<file path="config.mk">
export PLATFORM = asap7
export DESIGN_NAME = ring_shift_counter
export DESIGN_NICKNAME = d
export VERILOG_FILES = /design/src/rtl/ring_shift_counter.sv
export SDC_FILE = /design/constraint.sdc
export NUM_CORES = 1
export LEC_CHECK = 0
export CAP_MARGIN = 20
export CORE_AREA = 0.5 0.5 5.3 5.5
export CORNER = TC
export CTS_CLUSTER_DIAMETER = 50
export CTS_CLUSTER_SIZE = 14
export DETAILED_ROUTE_END_ITERATION = 6
export DIE_AREA = 0 0 5.8 6
export DONT_BUFFER_PORTS = 1
export PLACE_DENSITY = 0.66
export SETUP_SLACK_MARGIN = 10.0
export SLEW_MARGIN = 20
export SYNTH_ARGS = -nofsm -noshare
export SYNTH_HDL_FRONTEND = slang
export SYNTH_SLANG_ARGS = --single-unit
export TNS_END_PERCENT = 30
</file>
<file path="constraint.sdc">
# times in ps, capacitances in fF
create_clock -name clk -period 310 [get_ports clk]
set_input_delay 62 -clock clk [delete_from_list [all_inputs] [get_ports clk]]
set_output_delay 62 -clock clk [all_outputs]
set_load 1 [all_outputs]
</file>
<file path="src/rtl/ring_shift_counter.sv">
// Ring / Johnson shift counter with a period step counter, wrap pulse and illegal-code flag.
// Optional RING_SHIFT_COUNTER_SELFCORRECT_EN: an enabled shift from an illegal code reseeds instead.
module ring_shift_counter #(
    parameter int WIDTH = 5,
    parameter int SW    = $clog2(2 * WIDTH)
) (
    input  logic             clk,
    input  logic             clear,
    input  logic             en,
    input  logic             load,
    input  logic [WIDTH-1:0] ld,
    input  logic             mode,
    input  logic             dir,
    output logic [WIDTH-1:0] q,
    output logic [SW-1:0]    step,
    output logic             wrap,
    output logic             illegal
);

    localparam logic [SW-1:0] RING_LAST = SW'(WIDTH - 1);
    localparam logic [SW-1:0] JOHN_LAST = SW'(2 * WIDTH - 1);

    logic             fb;
    logic [WIDTH-1:0] shifted;
    logic [WIDTH-2:0] edges;
    logic             at_last;
    logic             correct;
    logic [WIDTH-1:0] q_nxt;
    logic [SW-1:0]    step_nxt;
    logic             wrap_nxt;

    // Johnson mode inverts the bit that wraps around the end of the register.
    always_comb begin
        if (dir) begin
            fb      = mode ? ~q[WIDTH-1] : q[WIDTH-1];
            shifted = {q[WIDTH-2:0], fb};
        end else begin
            fb      = mode ? ~q[0] : q[0];
            shifted = {fb, q[WIDTH-1:1]};
        end
    end

    assign edges   = q[WIDTH-1:1] ^ q[WIDTH-2:0];
    assign illegal = mode ? ($countones(edges) > 1) : ($countones(q) != 1);
    assign at_last = step >= (mode ? JOHN_LAST : RING_LAST);

`ifdef RING_SHIFT_COUNTER_SELFCORRECT_EN
    assign correct = en & illegal;
`else
    assign correct = 1'b0;
`endif

    always_comb begin
        q_nxt    = q;
        step_nxt = step;
        wrap_nxt = 1'b0;
        if (load) begin
            q_nxt    = ld;
            step_nxt = '0;
        end else if (correct) begin
            q_nxt    = mode ? '0 : WIDTH'(1);
            step_nxt = '0;
        end else if (en) begin
            q_nxt = shifted;
            if (at_last) begin
                step_nxt = '0;
                wrap_nxt = 1'b1;
            end else begin
                step_nxt = step + 1'b1;
            end
        end
    end

    always_ff @(posedge clk) begin
        if (clear) begin
            q    <= '0;
            step <= '0;
            wrap <= 1'b0;
        end else begin
            q    <= q_nxt;
            step <= step_nxt;
            wrap <= wrap_nxt;
        end
    end

endmodule
</file>
==> results of run 1 <==
power breakdown:
| part | switching (mW) | internal, mW | leakage, nW | total, mW |
|---|---|---|---|---|
| Sequential | 0.00282 | 0.0402 | 2.34 | 0.0430 |
| Combinational | 0.0103 | 0.0140 | 7.27 | 0.0242 |
| Clock | 0.0126 | 0.00997 | 0.205 | 0.0225 |
Yosys cell counts:
cell type / n
AND2x2: 4
AND3x1: 6
AND4x1: 1
AND4x2: 1
AO21x1: 8
AO32x1: 1
AOI211x1: 1
AOI21x1: 1
AOI22x1: 1
BUFx12f: 2
BUFx2: 2
BUFx3: 2
BUFx6f: 2
DFFHQNx1: 10
INVx1: 10
INVx2: 1
INVx3: 1
INVx5: 1
INVx8: 1
NAND2x1: 5
NOR2x1: 6
NOR3x1: 1
OA211x2: 9
OA21x2: 2
OAI21x1: 2
OR3x1: 6
XNOR2x1: 1
XNOR2x2: 3
cell type report:
class	instances	area (um2)
repair buffers	8	0.6998
inverters	14	0.8165
clock buffers	3	0.2187
multi-input cells	59	6.138
flip-flops and latches	10	2.945
fillers	132	11.23
well taps	36	1.050
cells in the final DEF, fill, tap and decap left out:
cell type	count
INVx5	1
AND3x1	6
INVx3	1
AND4x1	1
BUFx3	8
INVx8	1
OA21x2	2
OAI21x1	2
INVx2	1
NOR3x1	1
BUFx2	3
INVx1	10
OA211x2	9
DFFHQNx2	2
AOI21x1	1
AO32x1	1
DFFHQNx1	8
XNOR2x1	1
XNOR2x2	3
AO21x1	8
NAND2x1	5
AND4x2	1
NOR2x1	6
AOI22x1	1
OR3x1	6
AND2x2	4
AOI211x1	1
what timing repair did:
item,in CTS,in global routing
cloned,0,0
pin swaps,0,2
resized for setup,2,0
setup buffers,6,0
endpoints found under the setup margin,1,1
hold buffers,0,0
worst paths after layout:
kind	from	endpoint	slack, ps	cells past startpoint
hold / removal	clear	q[4]	13	1
setup / recovery	q[3]	illegal	11	5
hold reg to reg	step[2]	step[3]	76	2
setup reg to reg	q[2]	q[3]	92	5
routing by layer:
layer	GRT usage, %	vias up	part of all wire, %
M1	-	311	-
M3	15.50	57	48
M7	0	-	0
M2	14.59	392	37
M4	2.421	14	8.3
M5	2.323	0	5.2
M6	0	0	0
flip-flops by register name (all words and copies together) (netlist names):
signal / count
q: 5
step: 4
wrap: 1
kinds of logic after synthesis:
logic type                synth area share (%)
and+or+nand+nor                          24.90
DFF                                      26.49
buffers and inverters                    17.75
AOI/OAI and AO/OA                        24.90
xor gates and xnor gates                 5.960
stage by stage:
step / hold WS (ps) / cells / power (mW) / setup slack [ps]
detailed placement: 57.19 / 121 / 0.06589 / 36.65
global placement: 57.01 / 121 / 0.06584 / 38.71
global route: 10.92 / 130 / 0.09263 / 4.543
finish: 12.70 / 130 / 0.08979 / 11.39
floorplan: 56.71 / 91 / 0.07049 / 56.93
CTS: 13.16 / 130 / 0.08980 / 10.31
==> flow_metrics.tcl, run 1 <==
set metrics [dict create \
    htree_levels 1 \
    path_delay_family "compound AO/OA/AOI/OAI gates" \
    finClkSkew_ps 2.266 \
    cts_buffer_depth 2 \
    wl_m4_um 16 \
    cp_common_cell "OA211x2" \
    antenna_left 0 \
    viasPerCell 5.954 \
    worstPathArrival_ps 237 \
    final.period_utilization_pct 96.33 \
    finalSetupTns_ps 0 \
    avgSynthCellArea_um2 0.1210 \
    fmax_ghz 3.349 \
    gr-usage-all-layers_pct 7.161 \
    wl_m2_um 72 \
    cpPeakStageDelay_ps 78 \
    cp-end-kind "output port" \
    overflow 0 \
    netlist_area_um2 11.01 \
    dr.first_iter.drc_count 24 \
    critPathKind "flip-flop to output port" \
    antennaDiodeCount 0 \
    power_density_nw_per_um2 7565 \
    dieArea_um2 34.80 \
    grt_max_degree 13 \
    synth.distinct_cells 28 \
    max-cap-violations 0 \
    core_um2 23.09 \
    row_count 18 \
    finalHoldViolations 0 \
    slowest_stage "DFFHQNx2" \
    fin_crit_ps 298.6 \
    ys_ff_latch 10 \
    firstDrtPassIters 2 \
    start_util_pct 47.66 \
    yosysWarnings 1 \
    power_leakage_nw 9.816 \
    cp_max_fo 5 \
    die_w_um 5.800 \
    slew_headroom_pct 82.73 \
    yosysSeqAreaShare_pct 26.49 \
    synthTopCellsByArea "DFFHQNx1 (26%), OA211x2 (9.5%), AO21x1 (6.4%)" \
    grt_pass1_wl_um 310 \
    hold_class "primary input to flip-flop" \
    setup_viol 0 \
    crit_chain "INVx8, OA211x2, AO21x1, OA211x2, AOI211x1" \
    fin_nets 107 \
    clk-insertion-delay-late_ps 39 \
    postPlaceCellArea_um2 11.10 \
    io_pins 22 \
    stdcell_area_um2 11.87 \
    cts_root_buf "BUFx2" \
    crit_required_ps 248 \
    yosysTopAreaCell "DFFHQNx1" \
    outcome "finished clean" \
    grt_pass1_vias 717 \
    drive_gt1_share_pct 38.30 \
    worst_slew_pin_slew_ps 55.27 \
    finalWeightedCongestion 0.5056 \
    routed-wl-m3_um 93 \
    rsz0062_at_grt "yes" \
    yosys.area.top_type_share_pct 26.49 \
    fin_util_pct 51.39 \
    die_h_um 6 \
    synth_cells 91 \
    syn_nets 102 \
    vias 774 \
    wirelength_um 193 \
    cts.clk_slew.worst_paths_ps 19 \
    cts_sinks 10 \
    dp_hpwl_um 143.3 \
    wl_per_cell_um 1.485 \
    path_buf_inv 1 \
    cts_buffers 3 \
    drcViolationCount 0 \
    io_buffers 0 \
    finalMaxSlewViolations 0 \
    synthToLayoutAreaGrowth_pct 7.813 \
    cts_tree "built" \
    start_kind "flip-flop" \
    ir_drop_mv 2.437 \
]
No activity file was read; power rests on OpenSTA's default activity.
==> inputs of run 2 (changes only) <==
ABC_AREA = 1   (was unset)
CORE_AREA = 0.5 0.5 4.7 7   (was 0.5 0.5 5.3 5.5)
DIE_AREA = 0 0 5.2 7.5   (was 0 0 5.8 6)
PLACE_DENSITY = 0.65   (was 0.66)
==> flow_metrics.tcl, run 2 <==
set metrics [dict create \
    outcome "finished clean" \
    power_density_nw_per_um2 7143 \
    finalHoldViolations 0 \
    dr.first_iter.drc_count 0 \
    drive_gt1_share_pct 30.53 \
    row_count 23 \
    whs_path_depth 1 \
    cp_max_fo 6 \
    swShare_pct 30.79 \
    io_buffers 0 \
    ys_ff_latch 10 \
    setup_viol 0 \
    yosysSeqAreaShare_pct 23.31 \
    regArea_um2 2.916 \
    htree_levels 1 \
    synthTopCellsByArea "DFFHQNx1 (23%), OAI21x1 (12%), NOR2x1 (10%)" \
    die_h_um 7.500 \
    wirelength_um 192 \
    clk-insertion-delay-late_ps 40 \
    final_cell_mix "NOR2x1 (15), OAI21x1 (13), DFFHQNx1 (10)" \
    async_reset_ff_share_pct 0 \
    cp-end-kind "output port" \
    finalMaxSlewViolations 0 \
    p_int_uw 64.79 \
    cts_setup_buffers 0 \
    cts_buffers 3 \
    cp_common_cell "NOR2x1" \
    power_leakage_nw 9.984 \
    highest_layer "M5" \
    rsz0062_at_grt "no" \
    multiInputGateArea_um2 7.494 \
    slew_headroom_pct 76.42 \
    largest_register_ffs 5 \
    power_switching_uw 28.82 \
    start_kind "flip-flop" \
    clock_power_share_pct 31.3 \
    place_ws_ps 78.28 \
    io_pins 22 \
    firstDrtPassIters 1 \
    fin_ws_ps 34.49 \
    finalWeightedCongestion 0.4847 \
    final.period_utilization_pct 88.88 \
    grt_pass1_vias 782 \
    cts_buffer_depth 2 \
    grt_pass1_wl_um 322 \
    cts_root_buf "BUFx2" \
    synth.most_common_cell "NOR2x1" \
    drcViolationCount 0 \
    netlist_area_um2 12.51 \
    gr-usage-all-layers_pct 6.753 \
    avgSynthCellArea_um2 0.1290 \
    wl_per_cell_um 1.362 \
    stdcell_area_um2 13.11 \
    cts_resized 0 \
    crit_chain "INVx4, OAI21x1, NOR2x1, NOR2x1, NOR2x1, NAND2x1" \
    critPathKind "flip-flop to output port" \
    regMostFlops "q" \
    cpPeakStageDelay_ps 79 \
    viasPerCell 5.284 \
    synthToLayoutAreaGrowth_pct 4.775 \
    worstPathArrival_ps 214 \
    max-cap-violations 0 \
    path_delay_family "flip-flops" \
    fmax_ghz 3.630 \
    antenna_left 0 \
    die_w_um 5.200 \
    path_buf_inv 1 \
    wl_m2_um 53 \
    cts_tree "built" \
    slowest_stage "DFFHQNx1" \
    vias 745 \
    combPwrFrac_pct 22.5 \
    power_uw 93.62 \
    synth.distinct_cells 25 \
    cts.clk_slew.worst_paths_ps 20 \
    mostFrequentLayoutCell "NOR2x1" \
    cp.depth 6 \
    top_regs "q (5), step (4), wrap (1)" \
    yosys.area.top_type_share_pct 23.31 \
    synth_common_cells "NOR2x1 (15), OAI21x1 (13), DFFHQNx1 (10)" \
    wl_m4_um 16 \
    seqPwrFrac_pct 46.2 \
    synth_flop_cell "DFFHQNx1" \
    finalSetupTns_ps 0 \
    hold_buffers 0 \
    overflow 0 \
    synth_cells 97 \
    start_util_pct 48.45 \
    cts_sinks 10 \
    worst_slew_pin_slew_ps 75.47 \
    r2r_cells 4 \
    crit_required_ps 248 \
    routed-wl-m3_um 105 \
    core_um2 25.82 \
    fin_nets 107 \
    dp_hpwl_um 164.9 \
    yosysWarnings 1 \
    fin_crit_ps 275.5 \
    syn_nets 108 \
    ir_drop_mv 2.462 \
    nFillCells 156 \
    yosysTopAreaCell "DFFHQNx1" \
    hold_class "primary input to flip-flop" \
    dieArea_um2 39.00 \
    finClkSkew_ps 2.268 \
    antennaDiodeCount 0 \
    postPlaceCellArea_um2 12.77 \
    grt_max_degree 9 \
]
run 2: cell types whose count changed in the layout (fill, tap and decap cells not counted), moves of 5 or more:
cell	previous run	this run
AND3x1	6	1
AO21x1	8	1
AOI21x1	1	8
BUFx3	8	0
NOR2x1	6	15
OA211x2	9	0
OAI21x1	2	13
OR3x1	6	0
run 2: area by class of cell:
class,count,share of cell area (%)
inverter,15,7.786
clock buffer,4,2.558
tap,46,10.23
sequential,10,22.25
multi-input combinational,66,57.17
run 2: power groups by stage:
stage / Combinational, mW / Clock (mW) / Sequential (mW)
2_1_floorplan: 0.0271 / 0 / 0.0433
3_3_place_gp: 0.0211 / 0 / 0.0446
3_5_place_dp: 0.0212 / 0 / 0.0447
4_1_cts: 0.0213 / 0.0301 / 0.0432
5_1_grt: 0.0222 / 0.0309 / 0.0433
6_report: 0.0211 / 0.0293 / 0.0432
run 2: final timing paths:
check | from | end | slack, ps
setup reg to reg | step[0] | step[2] | 129
hold / removal | clear | q[0] | 12
hold reg to reg | step[3] | step[3] | 84
setup / recovery | q[2] | illegal | 34
run 2: metal layers:
layer / up-vias / GRT usage [%]
M7: - / 0
M6: 0 / 0
M5: 0 / 4.710
M4: 20 / 2.735
M3: 35 / 14.79
M2: 386 / 10.54
M1: 304 / -
run 2: logic make-up after synthesis:
group,count (synthesis),share of synthesized area (%)
compound gates,32,30.19
simple gates,30,24.59
buf+inv,21,16.78
flops,10,23.31
xor+xnor,4,5.128
run 2: metrics by stage:
stage	hold WS, ps	util (%)	std cells
2_1_floorplan	69.82	-	97
3_3_place_gp	57.43	49.46	137
3_5_place_dp	57.52	49.46	137
4_1_cts	11.13	50.76	141
5_1_grt	10.21	50.76	141
6_report	11.72	50.76	141
